This design was run with modified .lib files in place of the original ASAP7 PDK's. Gate delays, capacitances and power were changed (see the excerpt below), so these are not the results of the original ASAP7. The PDK's .lef, .gds and wire RC files are unchanged.

<file path="src/rtl/uart_imem_loader_if.sv">
// uart_imem_loader_if: instruction-memory write port (WE/A/WD).
interface uart_imem_loader_if;
    logic        WE;
    logic [31:0] A;
    logic [31:0] WD;
    modport master (output WE, A, WD);
    modport slave  (input  WE, A, WD);
endinterface

</file>
<file path="src/rtl/uart_imem_loader.sv">
// uart_imem_loader: 8N1 UART receiver plus framed loader that writes words into instruction memory.
module uart_imem_loader #(
    parameter int          CLKS_PER_BIT = 87,
    parameter int          MEM_WORDS    = 20,
    parameter logic [7:0]  SYNC_BYTE    = 8'hA5
) (
    input  logic                CLK,
    input  logic                rst_n,
    input  logic                rx,
    uart_imem_loader_if.master  mem,
    output logic                busy,
    output logic                done,
    output logic                err
);
    localparam int          CW   = $clog2(CLKS_PER_BIT + 1);
    localparam int          IW   = $clog2(MEM_WORDS + 1);
    localparam logic [CW-1:0] FULL = CW'(CLKS_PER_BIT - 1);
    localparam logic [CW-1:0] HALF = CW'(CLKS_PER_BIT / 2);
    localparam logic [7:0]  MAXN = 8'(MEM_WORDS);

    typedef enum logic [1:0] {RX_IDLE, RX_START, RX_DATA, RX_STOP} rx_state_t;
    typedef enum logic [1:0] {IDLE, COUNT, DATA, WRITE} ld_state_t;

    rx_state_t       rx_st;
    ld_state_t       state;
    logic [2:0]      rx_sync;
    logic [CW-1:0]   cnt;
    logic [2:0]      bit_i;
    logic [7:0]      rx_byte;
    logic            rx_valid;
    logic            rx_ferr;
    logic [7:0]      n;
    logic [IW-1:0]   idx;
    logic [1:0]      bidx;
    logic [23:0]     wbuf;
    logic            rx_s;
    logic            rx_fall;

    // rx_sync[1] is the synchronized line, rx_sync[2] its previous value for edge detection
    assign rx_s    = rx_sync[1];
    assign rx_fall = ~rx_sync[1] & rx_sync[2];

    always_ff @(posedge CLK or negedge rst_n) begin
        if (!rst_n) begin
            rx_sync  <= 3'b111;
            rx_st    <= RX_IDLE;
            cnt      <= '0;
            bit_i    <= '0;
            rx_byte  <= '0;
            rx_valid <= 1'b0;
            rx_ferr  <= 1'b0;
        end else begin
            rx_sync  <= {rx_sync[1:0], rx};
            rx_valid <= 1'b0;
            rx_ferr  <= 1'b0;
            cnt      <= cnt + 1'b1;
            case (rx_st)
                RX_IDLE: begin
                    cnt <= '0;
                    if (rx_fall) rx_st <= RX_START;
                end
                RX_START: if (cnt == HALF) begin
                    cnt   <= '0;
                    bit_i <= '0;
                    rx_st <= rx_s ? RX_IDLE : RX_DATA;
                end
                RX_DATA: if (cnt == FULL) begin
                    cnt     <= '0;
                    rx_byte <= {rx_s, rx_byte[7:1]};
                    bit_i   <= bit_i + 1'b1;
                    if (bit_i == 3'd7) rx_st <= RX_STOP;
                end
                RX_STOP: if (cnt == FULL) begin
                    rx_valid <= rx_s;
                    rx_ferr  <= ~rx_s;
                    rx_st    <= RX_IDLE;
                end
                default: rx_st <= RX_IDLE;
            endcase
        end
    end

    always_ff @(posedge CLK or negedge rst_n) begin
        if (!rst_n) begin
            state  <= IDLE;
            busy   <= 1'b0;
            done   <= 1'b0;
            err    <= 1'b0;
            mem.WE <= 1'b0;
            mem.A  <= '0;
            mem.WD <= '0;
            n      <= '0;
            idx    <= '0;
            bidx   <= '0;
            wbuf   <= '0;
        end else begin
            done   <= 1'b0;
            mem.WE <= 1'b0;
            if (rx_ferr) begin
                err <= 1'b1;
                if (busy) begin
                    busy  <= 1'b0;
                    state <= IDLE;
                end
            end else begin
                case (state)
                    IDLE: if (rx_valid && rx_byte == SYNC_BYTE) begin
                        err   <= 1'b0;
                        busy  <= 1'b1;
                        state <= COUNT;
                    end
                    COUNT: if (rx_valid) begin
                        n    <= rx_byte;
                        idx  <= '0;
                        bidx <= '0;
                        if (rx_byte == 8'd0) begin
                            done  <= 1'b1;
                            busy  <= 1'b0;
                            state <= IDLE;
                        end else if (rx_byte > MAXN) begin
                            err   <= 1'b1;
                            busy  <= 1'b0;
                            state <= IDLE;
                        end else state <= DATA;
                    end
                    // Word is issued on the 4th byte so WE is high exactly during WRITE
                    DATA: if (rx_valid) begin
                        wbuf <= {rx_byte, wbuf[23:8]};
                        bidx <= bidx + 1'b1;
                        if (bidx == 2'd3) begin
                            mem.WE <= 1'b1;
                            mem.A  <= {{(30-IW){1'b0}}, idx, 2'b00};
                            mem.WD <= {rx_byte, wbuf};
                            state  <= WRITE;
                        end
                    end
                    WRITE: begin
                        idx <= idx + 1'b1;
                        if ({{(8-IW){1'b0}}, idx + IW'(1)} == n) begin
                            done  <= 1'b1;
                            busy  <= 1'b0;
                            state <= IDLE;
                        end else state <= DATA;
                    end
                    default: state <= IDLE;
                endcase
            end
        end
    end
endmodule

</file>
<file path="src/flat_wrapper.sv">
// flat-port wrapper written by rule: the top's interface ports become plain ports
module uart_imem_loader_flat 
#(
    parameter int          CLKS_PER_BIT = 87,
    parameter int          MEM_WORDS    = 20,
    parameter logic [7:0]  SYNC_BYTE    = 8'hA5
)
  (CLK, rst_n, rx, busy, done, err, mem_WE, mem_A, mem_WD);
  uart_imem_loader_if mem_i ();
  input  logic CLK;
  input  logic rst_n;
  input  logic rx;
  output logic busy;
  output logic done;
  output logic err;
  output wire logic [$bits(mem_i.WE)-1:0] mem_WE;
  output wire logic [$bits(mem_i.A)-1:0] mem_A;
  output wire logic [$bits(mem_i.WD)-1:0] mem_WD;
  assign mem_WE = mem_i.WE;
  assign mem_A = mem_i.A;
  assign mem_WD = mem_i.WD;
  uart_imem_loader #(.CLKS_PER_BIT(CLKS_PER_BIT), .MEM_WORDS(MEM_WORDS), .SYNC_BYTE(SYNC_BYTE)) u_core (.CLK(CLK), .rst_n(rst_n), .rx(rx), .mem(mem_i), .busy(busy), .done(done), .err(err));
endmodule
</file>
<file path="config.mk">
export PLATFORM = asap7
export DESIGN_NAME = uart_imem_loader_flat
export DESIGN_NICKNAME = d
export VERILOG_FILES = /design/src/rtl/uart_imem_loader_if.sv /design/src/rtl/uart_imem_loader.sv /design/src/flat_wrapper.sv
export SDC_FILE = /design/constraint.sdc
export NUM_CORES = 1
export LEC_CHECK = 0
export ABC_CLOCK_PERIOD_IN_PS = 565
export BUFFER_PORTS_ARGS = -buffer_cell BUFx2_ASAP7_75t_R
export CAP_MARGIN = 30
export CORE_MARGIN = 1
export CORE_UTILIZATION = 40
export CORNER = TC
export DETAILED_ROUTE_END_ITERATION = 12
export PLACE_DENSITY = 0.64
export SLEW_MARGIN = 30
export SYNTH_ARGS = -nofsm -noshare
export SYNTH_HDL_FRONTEND = slang
export SYNTH_SLANG_ARGS = --single-unit
export TC_NLDM_LIB_FILES = /design/modified/asap7sc7p5t_AO_RVT_TT_nldm_211120.lib /design/modified/asap7sc7p5t_INVBUF_RVT_TT_nldm_220122.lib /design/modified/asap7sc7p5t_OA_RVT_TT_nldm_211120.lib /design/modified/asap7sc7p5t_SIMPLE_RVT_TT_nldm_211120.lib /design/modified/asap7sc7p5t_SEQ_RVT_TT_nldm_220123.lib
</file>
<file path="constraint.sdc">
# times in ps, capacitances in fF
create_clock -name CLK -period 565 [get_ports CLK]
set_input_delay 28.25 -clock CLK [delete_from_list [all_inputs] [get_ports CLK]]
set_output_delay 28.25 -clock CLK [all_outputs]
set_load 5 [all_outputs]
</file>
<file path="asap7_excerpts/config.mk">
# From asap7/config.mk (excerpt)
# A value set with ?= is a default, which the design's own settings replace.
export DONT_USE_CELLS          = *x1p*_ASAP7* *xp*_ASAP7*
export DONT_USE_CELLS          += SDF* ICG*
export MIN_ROUTING_LAYER       ?= M2
export MIN_CLK_ROUTING_LAYER   ?= M4
export MAX_ROUTING_LAYER       ?= M7
</file>
<file path="asap7_excerpts/tech.lef">
# From asap7/lef/asap7_tech_1x_201209.lef (excerpt)
LAYER M2
  TYPE ROUTING ;
  DIRECTION HORIZONTAL ;
  WIDTH 0.018 ;
  PITCH 0.045 0.036 ;
END M2
LAYER M3
  TYPE ROUTING ;
  DIRECTION VERTICAL ;
  PITCH 0.036 ;
  WIDTH 0.018 ;
END M3
LAYER M4
  TYPE ROUTING ;
  DIRECTION HORIZONTAL ;
  PITCH 0.048 ;
  WIDTH 0.024 ;
END M4
LAYER M5
  TYPE ROUTING ;
  DIRECTION VERTICAL ;
  PITCH 0.048 ;
  WIDTH 0.024 ;
END M5
LAYER M6
  TYPE ROUTING ;
  DIRECTION HORIZONTAL ;
  PITCH 0.064 ;
  WIDTH 0.032 ;
END M6
LAYER M7
  TYPE ROUTING ;
  DIRECTION VERTICAL ;
  PITCH 0.064 ;
  WIDTH 0.032 ;
  TYPE ROUTING ;
  DIRECTION VERTICAL ;
END M7
# From asap7/lef/asap7sc7p5t_28_R_1x_220121a.lef (excerpt)
SITE asap7sc7p5t
  CLASS CORE ;
  SIZE 0.054 BY 0.270 ;
END asap7sc7p5t
</file>
<file path="asap7_excerpts/setRC.tcl">
# From asap7/setRC.tcl (excerpt)
# kohm/um and fF/um, for estimates until the routed wires are extracted.
set_layer_rc -layer M2 -resistance 4.62311E-02 -capacitance 1.84542E-01
set_layer_rc -layer M3 -resistance 3.63251E-02 -capacitance 1.53955E-01
set_layer_rc -layer M4 -resistance 2.03083E-02 -capacitance 1.89434E-01
set_layer_rc -layer M5 -resistance 1.93005E-02 -capacitance 1.71593E-01
set_layer_rc -layer M6 -resistance 1.18619E-02 -capacitance 1.76146E-01
set_layer_rc -layer M7 -resistance 1.25311E-02 -capacitance 1.47030E-01
set_wire_rc -signal -resistance 3.23151E-02 -capacitance 1.73323E-01
set_wire_rc -clock -resistance 5.13971E-02 -capacitance 1.44549E-01
</file>
<file path="asap7_excerpts/modified/cells.lib">
/* Modified .lib (not the original ASAP7 values) */
/* Excerpt of the modified library that the flow read. It holds, for a selection of cell families,
   the type with the most instances after synthesis (run 1). Some cells of the worst setup path
   after layout (run 1) are included. Delay tables are given for some arcs of that path, cut to the
   rows and columns near its slews and loads. The other tables are samples, cut to their first index
   points. All files have the units and conditions of the first. Other cells, attributes and tables
   are omitted. */
/* /design/modified/asap7sc7p5t_AO_RVT_TT_nldm_211120.lib (modified) */
library (asap7sc7p5t_AO_RVT_TT_nldm_211120) {
  delay_model : table_lookup;
  capacitive_load_unit (1,ff);
  leakage_power_unit : "1pW";
  time_unit : "1ps";
  voltage_unit : "1V";
  nom_voltage : 0.7;
  lu_table_template (delay_template_7x7_x1) {
    variable_1 : input_net_transition;
    variable_2 : total_output_net_capacitance;
  }
  cell (AOI21x1_ASAP7_75t_R) {
    area : 0.11664;
    leakage_power () {
      value : 77.445;
    }
    pin (Y) {
      direction : output;
      function : "(!A1 * !B) + (!A2 * !B)";
      timing () {
        related_pin : "A1";
        timing_sense : negative_unate;
        timing_type : combinational;
        cell_rise (delay_template_7x7_x1) {
          index_1 ("5, 10, 20");
          index_2 ("0.36, 0.72");
          values ( \
            "10.0333, 11.9096", \
            "11.5647, 13.4233", \
            "13.8498, 16.0872" \
          );
        }
      }
    }
    pin (A1) {
      direction : input;
      capacitance : 0.912266;
    }
    pin (A2) {
      direction : input;
      capacitance : 0.789897;
    }
    pin (B) {
      direction : input;
      capacitance : 0.930183;
    }
  }
}
/* /design/modified/asap7sc7p5t_INVBUF_RVT_TT_nldm_220122.lib (modified) */
library (asap7sc7p5t_INVBUF_RVT_TT_nldm_211120) {
  lu_table_template (delay_template_7x7_x1) {
    variable_1 : input_net_transition;
    variable_2 : total_output_net_capacitance;
  }
  cell (BUFx2_ASAP7_75t_R) {
    area : 0.0729;
    leakage_power () {
      value : 100.955;
    }
    pin (Y) {
      direction : output;
      function : "A";
    }
    pin (A) {
      direction : input;
      capacitance : 0.438109;
    }
  }
  cell (BUFx6f_ASAP7_75t_R) {
    area : 0.1458;
    pin (Y) {
      direction : output;
      function : "A";
      timing () {
        related_pin : "A";
        timing_sense : positive_unate;
        timing_type : combinational;
        cell_rise (delay_template_7x7_x1) {
          index_1 ("20, 40");
          index_2 ("23.04, 46.08, 92.16");
          values ( \
            "40.1457, 58.2142, 94.2595", \
            "46.1652, 64.2723, 100.39" \
          );
        }
      }
    }
    pin (A) {
      direction : input;
      capacitance : 0.986353;
    }
  }
  cell (INVx1_ASAP7_75t_R) {
    area : 0.04374;
    leakage_power () {
      value : 27.1142;
    }
    pin (Y) {
      direction : output;
      function : "!A";
    }
    pin (A) {
      direction : input;
      capacitance : 0.471145;
    }
  }
  cell (INVx2_ASAP7_75t_R) {
    area : 0.05832;
    pin (Y) {
      direction : output;
      function : "!A";
      timing () {
        related_pin : "A";
        timing_sense : negative_unate;
        timing_type : combinational;
        cell_rise (delay_template_7x7_x1) {
          index_1 ("20, 40, 80");
          index_2 ("1.44, 2.88, 5.76");
          values ( \
            "20.8129, 27.8601, 39.0673", \
            "27.9535, 37.757, 52.2851", \
            "37.6468, 51.2161, 71.6286" \
          );
        }
      }
    }
    pin (A) {
      direction : input;
      capacitance : 0.906536;
    }
  }
}
/* /design/modified/asap7sc7p5t_OA_RVT_TT_nldm_211120.lib (modified) */
library (asap7sc7p5t_OA_RVT_TT_nldm_211120) {
  lu_table_template (delay_template_7x7_x1) {
    variable_1 : input_net_transition;
    variable_2 : total_output_net_capacitance;
  }
  power_lut_template (power_template_7x7_x1) {
    variable_1 : input_transition_time;
    variable_2 : total_output_net_capacitance;
  }
  cell (OA21x2_ASAP7_75t_R) {
    area : 0.10206;
    leakage_power () {
      value : 128.032;
    }
    pin (Y) {
      direction : output;
      function : "(A1 * B) + (A2 * B)";
      timing () {
        related_pin : "A2";
        timing_sense : positive_unate;
        timing_type : combinational;
        cell_rise (delay_template_7x7_x1) {
          index_1 ("80, 160, 320");
          index_2 ("1.44, 2.88");
          values ( \
            "64.1624, 70.6379", \
            "80.3671, 87.2028", \
            "101.237, 108.864" \
          );
        }
      }
      internal_power () {
        related_pin : "B";
        when : "(!A1 * A2)";
        rise_power (power_template_7x7_x1) {
          index_1 ("5, 10");
          index_2 ("1.44, 2.88");
          values ( \
            "0.156185, 0.163733", \
            "0.152855, 0.160175" \
          );
        }
      }
    }
    pin (A1) {
      direction : input;
      capacitance : 0.454841;
    }
    pin (A2) {
      direction : input;
      capacitance : 0.479611;
    }
    pin (B) {
      direction : input;
      capacitance : 0.469576;
    }
  }
}
/* /design/modified/asap7sc7p5t_SIMPLE_RVT_TT_nldm_211120.lib (modified) */
library (asap7sc7p5t_SIMPLE_RVT_TT_nldm_211120) {
  lu_table_template (delay_template_7x7_x1) {
    variable_1 : input_net_transition;
    variable_2 : total_output_net_capacitance;
  }
  power_lut_template (power_template_7x7_x1) {
    variable_1 : input_transition_time;
    variable_2 : total_output_net_capacitance;
  }
  cell (AND2x2_ASAP7_75t_R) {
    area : 0.08748;
    leakage_power () {
      value : 103.352;
    }
    pin (Y) {
      direction : output;
      function : "(A * B)";
    }
    pin (A) {
      direction : input;
      capacitance : 0.401161;
    }
    pin (B) {
      direction : input;
      capacitance : 0.436847;
    }
  }
  cell (AND3x1_ASAP7_75t_R) {
    area : 0.08748;
    pin (Y) {
      direction : output;
      function : "(A * B * C)";
      timing () {
        related_pin : "C";
        timing_sense : positive_unate;
        timing_type : combinational;
        cell_rise (delay_template_7x7_x1) {
          index_1 ("80, 160, 320");
          index_2 ("1.44, 2.88");
          values ( \
            "50.3368, 59.3332", \
            "59.1118, 68.3431", \
            "71.0509, 80.8713" \
          );
        }
      }
    }
    pin (A) {
      direction : input;
      capacitance : 0.489497;
    }
    pin (B) {
      direction : input;
      capacitance : 0.459002;
    }
    pin (C) {
      direction : input;
      capacitance : 0.458401;
    }
  }
  cell (AND3x2_ASAP7_75t_R) {
    area : 0.10206;
    pin (Y) {
      direction : output;
      function : "(A * B * C)";
      timing () {
        related_pin : "A";
        timing_sense : positive_unate;
        timing_type : combinational;
        cell_rise (delay_template_7x7_x1) {
          index_1 ("40, 80");
          index_2 ("11.52, 23.04");
          values ( \
            "81.4743, 112.867", \
            "93.5222, 124.961" \
          );
        }
      }
    }
    pin (A) {
      direction : input;
      capacitance : 0.49008;
    }
    pin (B) {
      direction : input;
      capacitance : 0.457168;
    }
    pin (C) {
      direction : input;
      capacitance : 0.484815;
    }
  }
  cell (NAND2x1_ASAP7_75t_R) {
    area : 0.08748;
    leakage_power () {
      value : 89.4108;
    }
    pin (Y) {
      direction : output;
      function : "(!A) + (!B)";
      timing () {
        related_pin : "A";
        timing_sense : negative_unate;
        timing_type : combinational;
        cell_rise (delay_template_7x7_x1) {
          index_1 ("5, 10, 20");
          index_2 ("0.72, 1.44");
          values ( \
            "12.6601, 16.2764", \
            "14.7528, 18.4879", \
            "19.2159, 22.8805" \
          );
        }
      }
      internal_power () {
        related_pin : "B";
        rise_power (power_template_7x7_x1) {
          index_1 ("5, 10, 20");
          index_2 ("0.72, 1.44, 2.88");
          values ( \
            "0.126032, 0.131045, 0.135106", \
            "0.121074, 0.125002, 0.129545", \
            "0.116169, 0.119157, 0.123685" \
          );
        }
      }
    }
    pin (A) {
      direction : input;
      capacitance : 0.70303;
    }
    pin (B) {
      direction : input;
      capacitance : 0.703135;
    }
  }
  cell (NOR2x1_ASAP7_75t_R) {
    area : 0.08748;
    leakage_power () {
      value : 68.1121;
    }
    pin (Y) {
      direction : output;
      function : "(!A * !B)";
      timing () {
        related_pin : "A";
        timing_sense : negative_unate;
        timing_type : combinational;
        cell_rise (delay_template_7x7_x1) {
          index_1 ("5, 10");
          index_2 ("0.72, 1.44");
          values ( \
            "10.6356, 13.8507", \
            "12.3586, 15.5991" \
          );
        }
      }
    }
    pin (A) {
      direction : input;
      capacitance : 0.951292;
    }
    pin (B) {
      direction : input;
      capacitance : 0.966321;
    }
  }
  cell (OR3x1_ASAP7_75t_R) {
    area : 0.08748;
    leakage_power () {
      value : 91.8714;
    }
    pin (Y) {
      direction : output;
      function : "(A) + (B) + (C)";
      timing () {
        related_pin : "A";
        timing_sense : positive_unate;
        timing_type : combinational;
        cell_rise (delay_template_7x7_x1) {
          index_1 ("5, 10, 20");
          index_2 ("0.72, 1.44, 2.88");
          values ( \
            "16.7639, 20.6199, 27.9477", \
            "18.8753, 22.724, 30.0633", \
            "22.4978, 26.3558, 33.7032" \
          );
        }
      }
    }
    pin (A) {
      direction : input;
      capacitance : 0.431802;
    }
    pin (B) {
      direction : input;
      capacitance : 0.403735;
    }
    pin (C) {
      direction : input;
      capacitance : 0.403944;
    }
  }
  cell (TIEHIx1_ASAP7_75t_R) {
    area : 0.04374;
    leakage_power () {
      value : 0.455953;
    }
    pin (H) {
      direction : output;
      function : "1";
    }
  }
  cell (XNOR2x2_ASAP7_75t_R) {
    area : 0.16038;
    leakage_power () {
      value : 158.48;
    }
    pin (Y) {
      direction : output;
      function : "(A * B) + (!A * !B)";
      timing () {
        related_pin : "A";
        timing_sense : positive_unate;
        timing_type : combinational;
        when : "B";
        cell_rise (delay_template_7x7_x1) {
          index_1 ("5, 10");
          index_2 ("1.44, 2.88");
          values ( \
            "31.0583, 36.2998", \
            "32.6959, 37.9367" \
          );
        }
      }
    }
    pin (A) {
      direction : input;
      capacitance : 0.787851;
    }
    pin (B) {
      direction : input;
      capacitance : 0.761682;
    }
  }
}
/* /design/modified/asap7sc7p5t_SEQ_RVT_TT_nldm_220123.lib (modified) */
library (asap7sc7p5t_SEQ_RVT_TT_nldm_220123) {
  lu_table_template (delay_template_7x7) {
    variable_1 : input_net_transition;
    variable_2 : total_output_net_capacitance;
  }
  power_lut_template (passive_power_template_7x1) {
    variable_1 : input_transition_time;
  }
  cell (DFFASRHQNx1_ASAP7_75t_R) {
    area : 0.37908;
    leakage_power () {
      value : 262.585;
    }
    pin (QN) {
      direction : output;
      function : "IQN";
      timing () {
        related_pin : "CLK";
        timing_sense : non_unate;
        timing_type : rising_edge;
        cell_fall (delay_template_7x7) {
          index_1 ("20, 40");
          index_2 ("1.44, 2.88, 5.76, 11.52");
          values ( \
            "65.7456, 75.1984, 89.1672, 111.653", \
            "71.6372, 81.0929, 95.0658, 117.568" \
          );
        }
      }
    }
    pin (CLK) {
      direction : input;
      capacitance : 0.476786;
      internal_power () {
        when : "(!D * !RESETN * !SETN * !QN)";
        rise_power (passive_power_template_7x1) {
          index_1 ("5, 10");
          values ( \
            "0.296386, 0.29316" \
          );
        }
      }
    }
    pin (D) {
      direction : input;
      capacitance : 0.578529;
    }
    pin (RESETN) {
      direction : input;
      capacitance : 0.761984;
    }
    pin (SETN) {
      direction : input;
      capacitance : 1.11183;
    }
    ff (IQN,IQNN) {
      clear : "!SETN";
      clocked_on : "CLK";
      next_state : "!D";
      preset : "!RESETN";
    }
  }
}
</file>
(results with the modified .lib)
## Cells and area after synthesis (run 1), for the excerpt's cell types

Instances and area:

| cell | count | area of all instances (µm²) |
|---|---|---|
| DFFASRHQNx1 | 107 | 40.562 |
| INVx1 | 59 | 2.581 |
| NAND2x1 | 53 | 4.636 |
| BUFx2 | 49 | 3.572 |
| OA21x2 | 45 | 4.593 |
| AND2x2 | 39 | 3.412 |
| AOI21x1 | 36 | 4.199 |
| AND3x1 | 22 | 1.925 |
| OR3x1 | 17 | 1.487 |
| XNOR2x2 | 6 | 0.962 |
| NOR2x1 | 4 | 0.350 |
| BUFx6f | 2 | 0.292 |
| INVx2 | 2 | 0.117 |
| AND3x2 | 1 | 0.102 |
| TIEHIx1 | 1 | 0.044 |
| other types (22) | 66 | 7.727 |
| total | 509 | 76.560 |

## Worst setup path after layout (run 1), arc by arc

Extracted parasitics: loads include the wires, and delays are computed at the effective capacitance, not at the whole load.

| launch | value |
|---|---|
| path kind | reg2reg |
| clock arrival at the launching flip-flop | 76.3 ps |

Arc by arc:

| cell | pins | edges | wire delay to the input (ps) | input slew (ps) | fanout | load capacitance (fF) | arc delay (ps) | arrival at the output (ps) |
|---|---|---|---|---|---|---|---|---|
| DFFASRHQNx1 | CLK -> QN | rise -> fall | 0.0 | 35.8 | 9 | 5.30 | 91.3 | 167.6 |
| INVx2 | A -> Y | fall -> rise | 0.7 | 58.1 | 8 | 4.35 | 52.4 | 220.8 |
| AND3x2 | A -> Y | rise -> rise | 0.3 | 64.3 | 25 | 14.80 | 95.2 | 316.3 |
| AND3x1 | C -> Y | rise -> rise | 0.6 | 104.0 | 2 | 1.60 | 54.0 | 370.8 |
| BUFx6f | A -> Y | rise -> rise | 0.0 | 29.3 | 63 | 44.21 | 52.4 | 423.3 |
| OA21x2 | A2 -> Y | rise -> rise | 14.6 | 100.1 | 1 | 0.73 | 65.0 | 502.9 |

| end of the path | value |
|---|---|
| arrival time | 502.9 ps |
| required time | 623.0 ps |
| slack | 120.1 ps |

(results with the modified .lib)
==> out/metrics.yaml, run 1 <==
status:
  outcome: "finished, final reports clean"
final_layout:
  drive_above_1_share_pct: 27.1
  final_cell_mix: "DFFASRHQNx1 (107), TIEHIx1 (107), INVx1 (59), NAND2x1 (53), BUFx2 (48)"
  stdcell_count: 752
  antenna_cells: 0
  fin_nets: 650
  syn2layout_area_growth_pct: 14.1
  final_area_um2: 87.4
placed_design:
  placed_cells: 730
  place_area_um2: 84.8
  io_buffers: 43
  gp_congestion: 0.546
  dp_hpwl_um: 918
timing:
  finalHoldViolCount: 0
  clock_skew_ps: 6.53
  min_period_ps: 445
  drv_slew: 0
  rsz0062_at_grt: "no"
  relSlewSlack_pct: 55.8
  finalSetupViolCount: 0
  setup_tns_ps: 0
  fmax_ghz: 2.25
  hold-worst-slack_ps: 4.20
  finalCritPeriodShare_pct: 78.7
  worst_slew_pin_slew_ps: 142
synthesis:
  synthCells: 509
  ys_ff_latch: 107
  netlist_area_um2: 76.6
  yosys_most_used_dff: "DFFASRHQNx1"
  synth.distinct_cells: 37
  yosys_warnings: 1
  ys_seq_area_share_pct: 53.0
  synth-async-reset-ratio_pct: 100
  syn-mean-instance-area_um2: 0.150
cts:
  cts_buffers: 9
  cts_setup_buffers: 0
  clock-root-buffer: "BUFx4"
  tritoncts: "built"
  ctsHoldBuffers: 6
  ctsResizeCount: 0
  path_clk_slew_ps: 37
  cts.sinks: 107
  htree_levels: 3
  cts_buffer_depth: 2
  worstSkewPairLatency_ps: 79
run:
  cap_violations: 0
setup_path:
  crit_fanout: 63
  r2r-start: "u_core.state[1]"
  cp.required_ps: 623
  start_kind: "flop"
  crit_arrival_ps: 503
  startpoint: "u_core.state[1]"
  cp-endpoint: "u_core.mem.WD[0]"
  critical_path_class: "reg -> reg"
  crit_path_end_kind: "flop"
  rr_endpoint: "u_core.mem.WD[0]"
  rr_worst_depth: 5
  reg2reg_slack_ps: 120
detailed_routing:
  firstDrtPassIters: 4
  dr_total_vias: 4616
  ant_nets: 0
  avgViaCountPerCell: 6.14
  drc: 0
  routed_wl_um: 1260
  routedWlPerCell_um: 1.68
  drtIter0Drc: 100
pwr:
  p_leak_nw: 52.1
  p_per_area_nw_per_um2: 3870
  irDropWorstVdd_v: 0.00164
floorplanning:
  rows: 50
  die-area_um2: 251
  start_util_pct: 41.2
  die_w_um: 15.8
  die_h_um: 15.8
  coreArea_um2: 186
  top_level_ports: 71
global_routing:
  grt_usage_pct: 6.45
  grt_max_degree: 64
  grt_pass1_wl_um: 2110
  grt.overflow.total: 0
  grt_pass1_vias: 4346
hold_path:
  hold_class: "in -> async"
[cell families after synthesis]
logic type,synth area share (%)
simple gates,18.3
buf+inv,9.67
compound gates,16.0
flops,53.0
xor+xnor,2.99
other cells,0.114
[worst max-delay path, cell delays in order, from the launching register on]
cell,delay (ps)
DFFASRHQNx1,91
INVx2,52
AND3x2,95
AND3x1,54
BUFx6f,52
OA21x2,65
[power breakdown]
group / internal, mW / switching, mW / leakage (nW) / total, mW
Combinational: 0.0258 / 0.0305 / 36.7 / 0.0563
Clock: 0.0315 / 0.0793 / 1.42 / 0.111
Sequential: 0.158 / 0.0126 / 14.0 / 0.171
[through the flow]
stage	util (%)	total power [mW]	worst slack, ps
6_report	47.0	0.338	120
5_1_grt	47.0	0.352	107
4_1_cts	47.0	0.340	123
3_5_place_dp	45.6	0.232	124
3_3_place_gp	45.2	0.229	136
2_1_floorplan	-	0.226	217
[worst min path at each step]
stage,cells after the start,start,endpoint
after detailed placement,1,rx,u_core.rx_sync[0]
final,4,rst_n,u_core.wbuf[8]
after floorplan,0,rst_n,u_core.rx_sync[0]
after global routing,4,rst_n,u_core.wbuf[0]
after CTS,4,rst_n,u_core.wbuf[8]
after global placement,1,rx,u_core.rx_sync[0]
[synth_stat cells (all sizes together) (6+ instances only)]
master	n	area [um^2]
OR3	18	1.59
XNOR2	9	1.49
OR4	6	0.612
AO21	9	0.787
NAND2	53	4.64
OA21	45	4.59
DFFASRHQN	107	40.6
AND2	39	3.41
INV	61	2.70
AND3	23	2.03
BUF	60	4.71
AOI21	36	4.20
[sequential cells by signal, summed over array words and instances, names as in the netlist]
name / flops
u_core.wbuf: 24
u_core.n: 8
u_core.done: 1
u_core.rx_st: 2
u_core.rx_valid: 1
u_core.rx_sync: 3
u_core.mem.A: 5
u_core.busy: 1
u_core.bidx: 2
u_core.state: 2
u_core.mem.WD: 32
u_core.err: 1
u_core.bit_i: 3
u_core.cnt: 7
u_core.rx_ferr: 1
u_core.mem.WE: 1
u_core.idx: 5
u_core.rx_byte: 8
[cell type report]
type	instances	area (um^2)
multi-input cells	279	28.5
clock inverters	6	1.11
inverters	61	2.70
fillers	967	98.5
well taps	100	2.92
tie cells	134	5.86
repair buffers	55	4.65
clock buffers	10	1.06
flip-flops and latches	107	40.6
[routing by layer]
layer | GRT usage (%) | vias to the layer above | wire [um]
M2 | 14.6 | 2605 | 489
M4 | 1.80 | 62 | 83
M5 | 2.31 | 0 | 56
M1 | - | 1747 | -
M7 | 0 | - | 0
M6 | 0 | 0 | 0
M3 | 12.9 | 202 | 631
Note: power is estimated with default switching activity, not from simulation.
==> inputs of run 2 (changes only) <==
--- a/config.mk
+++ b/config.mk
@@ -5,7 +5,7 @@
 export SDC_FILE = /design/constraint.sdc
 export NUM_CORES = 1
 export LEC_CHECK = 0
-export ABC_CLOCK_PERIOD_IN_PS = 565
+export ABC_CLOCK_PERIOD_IN_PS = 440
 export BUFFER_PORTS_ARGS = -buffer_cell BUFx2_ASAP7_75t_R
 export CAP_MARGIN = 30
 export CORE_MARGIN = 1
==> constraint.sdc (replaced) <==
# times in ps, capacitances in fF
create_clock -name CLK -period 440 [get_ports CLK]
set_input_delay 22 -clock CLK [delete_from_list [all_inputs] [get_ports CLK]]
set_output_delay 22 -clock CLK [all_outputs]
set_load 5 [all_outputs]
(results with the modified .lib)
==> out/metrics.yaml, run 2 (synthesis gave the netlist of run 1 again) <==
status:
  outcome: "finished, final reports clean"
global_routing:
  grt_pass1_vias: 4359  # +0.30%
  grt.overflow.total: 0  # unchanged
  grt_usage_pct: 6.48  # +0.030 points
  grt_pass1_wl_um: 2090  # -0.95%
  grt_max_degree: 76  # +19%
  grtUsagem2_pct: 14.6  # -0.027 points
  use_m3_pct: 12.9  # +0.061 points
  grtUsagem4_pct: 1.86  # +0.064 points
  grt-busiest-layer: "M2"
cts:
  clock-root-buffer: "BUFx4"
  tritoncts: "built"
  cts_buffers: 9  # unchanged
  cts_buffer_depth: 2  # unchanged
  htree_levels: 3  # unchanged
  cts.sinks: 107  # unchanged
  cts_setup_buffers: 0  # unchanged
  ctsResizeCount: 0  # unchanged
  worstSkewPairLatency_ps: 78  # about the same
  path_clk_slew_ps: 36  # about the same
final_layout:
  largest_register_ffs: 32  # unchanged
  drive_above_1_share_pct: 27.4  # +0.29 points
  largestRegisters: "u_core.mem.WD x32, u_core.wbuf x24"
  final_cell_mix: "DFFASRHQNx1 (107), TIEHIx1 (107), INVx1 (60), NAND2x1 (53), BUFx2 (51)"
  syn2layout_area_growth_pct: 13.8
  fin_nets: 654  # +0.62%
  regMostFlops: "u_core.mem.WD"
  antenna_cells: 0  # unchanged
  stdcell_count: 756  # +0.53%
floorplanning:
  die-area_um2: 251  # unchanged
  coreArea_um2: 186  # unchanged
  die_w_um: 15.8  # unchanged
  start_util_pct: 41.2  # unchanged
  top_level_ports: 71  # unchanged
  rows: 50  # unchanged
  die_h_um: 15.8  # unchanged
setup_path:
  crit_path_cell_trace: "INVx2 -> AND3x2 -> AND3x1 -> BUFx6f -> OA21x2"
  crit_arrival_ps: 484  # -19 ps
  slowest_stage: "DFFASRHQNx1"
  critical_path_class: "reg -> reg"
  start_kind: "flop"
  slowest_delay_ps: 90  # -5 ps
  crit_family: "simple AND/OR/NAND/NOR gates"
  crit_path_end_kind: "flop"
  path_buf_inv: 2  # unchanged
  cp.required_ps: 498  # -125 ps
  crit_fanout: 75  # +19%
placed_design:
  placed_cells: 731  # +0.14%
  io_buffers: 43  # unchanged
  gp_congestion: 0.542  # -0.75%
  dp_hpwl_um: 907  # -1.3%
detailed_routing:
  drc: 0  # unchanged
  routedWlPerCell_um: 1.71  # +2.2%
  ant_nets: 0  # unchanged
  drtIter0Drc: 101  # +1.0%
  dr_total_vias: 4621  # +0.11%
  avgViaCountPerCell: 6.11  # -0.42%
  firstDrtPassIters: 4  # unchanged
  routed_wl_um: 1300  # +2.7%
timing:
  finalCritPeriodShare_pct: 96.8  # +18 points
  worst_slew_pin_slew_ps: 201  # +59.1 ps
  finalSetupViolCount: 0  # unchanged
  finalHoldViolCount: 0  # unchanged
  relSlewSlack_pct: 37.3  # -18 points
  clock_skew_ps: 5.49  # -1.04 ps
  rsz0062_at_grt: "no"
  min_period_ps: 426  # -18.9 ps
  fmax_ghz: 2.35  # +4.4%
  drv_slew: 0  # unchanged
  setup_tns_ps: 0  # unchanged
pwr:
  p_per_area_nw_per_um2: 5030  # +30%
  p_leak_nw: 52.2  # +0.15%
  irDropWorstVdd_v: 0.00202  # +23%
hold_path:
  hold_class: "in -> reg"
run:
  cap_violations: 0  # unchanged
[run 2: cell count changes in the layout (fill, tap and decap cells not counted)]
cell          change
CKINVDCx5p33      -2
BUFx16f           -1
BUFx6f            +1
INVx11            -1
CKINVDCx10        +1
INVx1             +1
BUFx3             +2
BUFx2             +3
[run 2: worst paths after layout]
path                                    from  depth (start not counted)  slack (ps)                end
max                          u_core.state[1]                          5          14  u_core.mem.WD[23]
min                                       rx                          5          21  u_core.rx_sync[0]
max reg2reg                  u_core.state[1]                          5          14  u_core.mem.WD[23]
min reg2reg                u_core.rx_sync[0]                          1          55  u_core.rx_sync[1]
max in group asynchronous              rst_n                          5         326      u_core.cnt[3]
min in group asynchronous              rst_n                          5          30  u_core.rx_sync[1]
[run 2: through the flow]
stage               hold slack (ps)  power [mW]  setup slack (ps)  instance area, um^2  util (%)
floorplan                     -5.73       0.291              91.7                 82.3         -
global placement               29.9       0.295              56.3                 84.4      45.4
detailed placement             30.0       0.296              49.3                 84.4      45.4
CTS                            16.9       0.441              48.1                 87.1      46.9
global route                   15.3       0.457              25.0                 87.1      46.9
finish                         21.1       0.438              14.0                 87.1      46.9
[run 2: per-layer routing]
metal | wire (um) | vias to the layer above
M1 | - | 1754
M5 | 55 | 0
M6 | 0 | 0
M2 | 507 | 2617
M3 | 645 | 192
M4 | 86 | 58
M7 | 0 | -
[run 2: final cells by class]
cell class                 count  area [um^2]
tie                          134         5.86
timing repair buffer          59         4.55
inverter                      61         2.70
sequential                   107         40.6
clock buffer                  11         1.39
clock inverter                 5        0.671
fill                         971         98.8
tap                          100         2.92
multi-input combinational    279         28.5
[run 2: timing repair]
action	in CTS	in global routing
hold buffers	9	0
endpoints found under the setup margin	0	0
endpoints found under the hold margin	42	0
[run 2: worst register-to-register path, delay by kind of cell (launching register included)]
family / cells / stage delay [ps]
compound gates: 1 / 130
buf+inv: 2 / 93
flops: 1 / 90
simple gates: 2 / 94
[run 2: where the power goes]
group	internal (mW)	leakage, nW	switching [mW]
registers	0.203	14.0	0.0160
clock network	0.0496	1.65	0.0979
logic	0.0324	36.5	0.0388
total	0.285	52.2	0.153
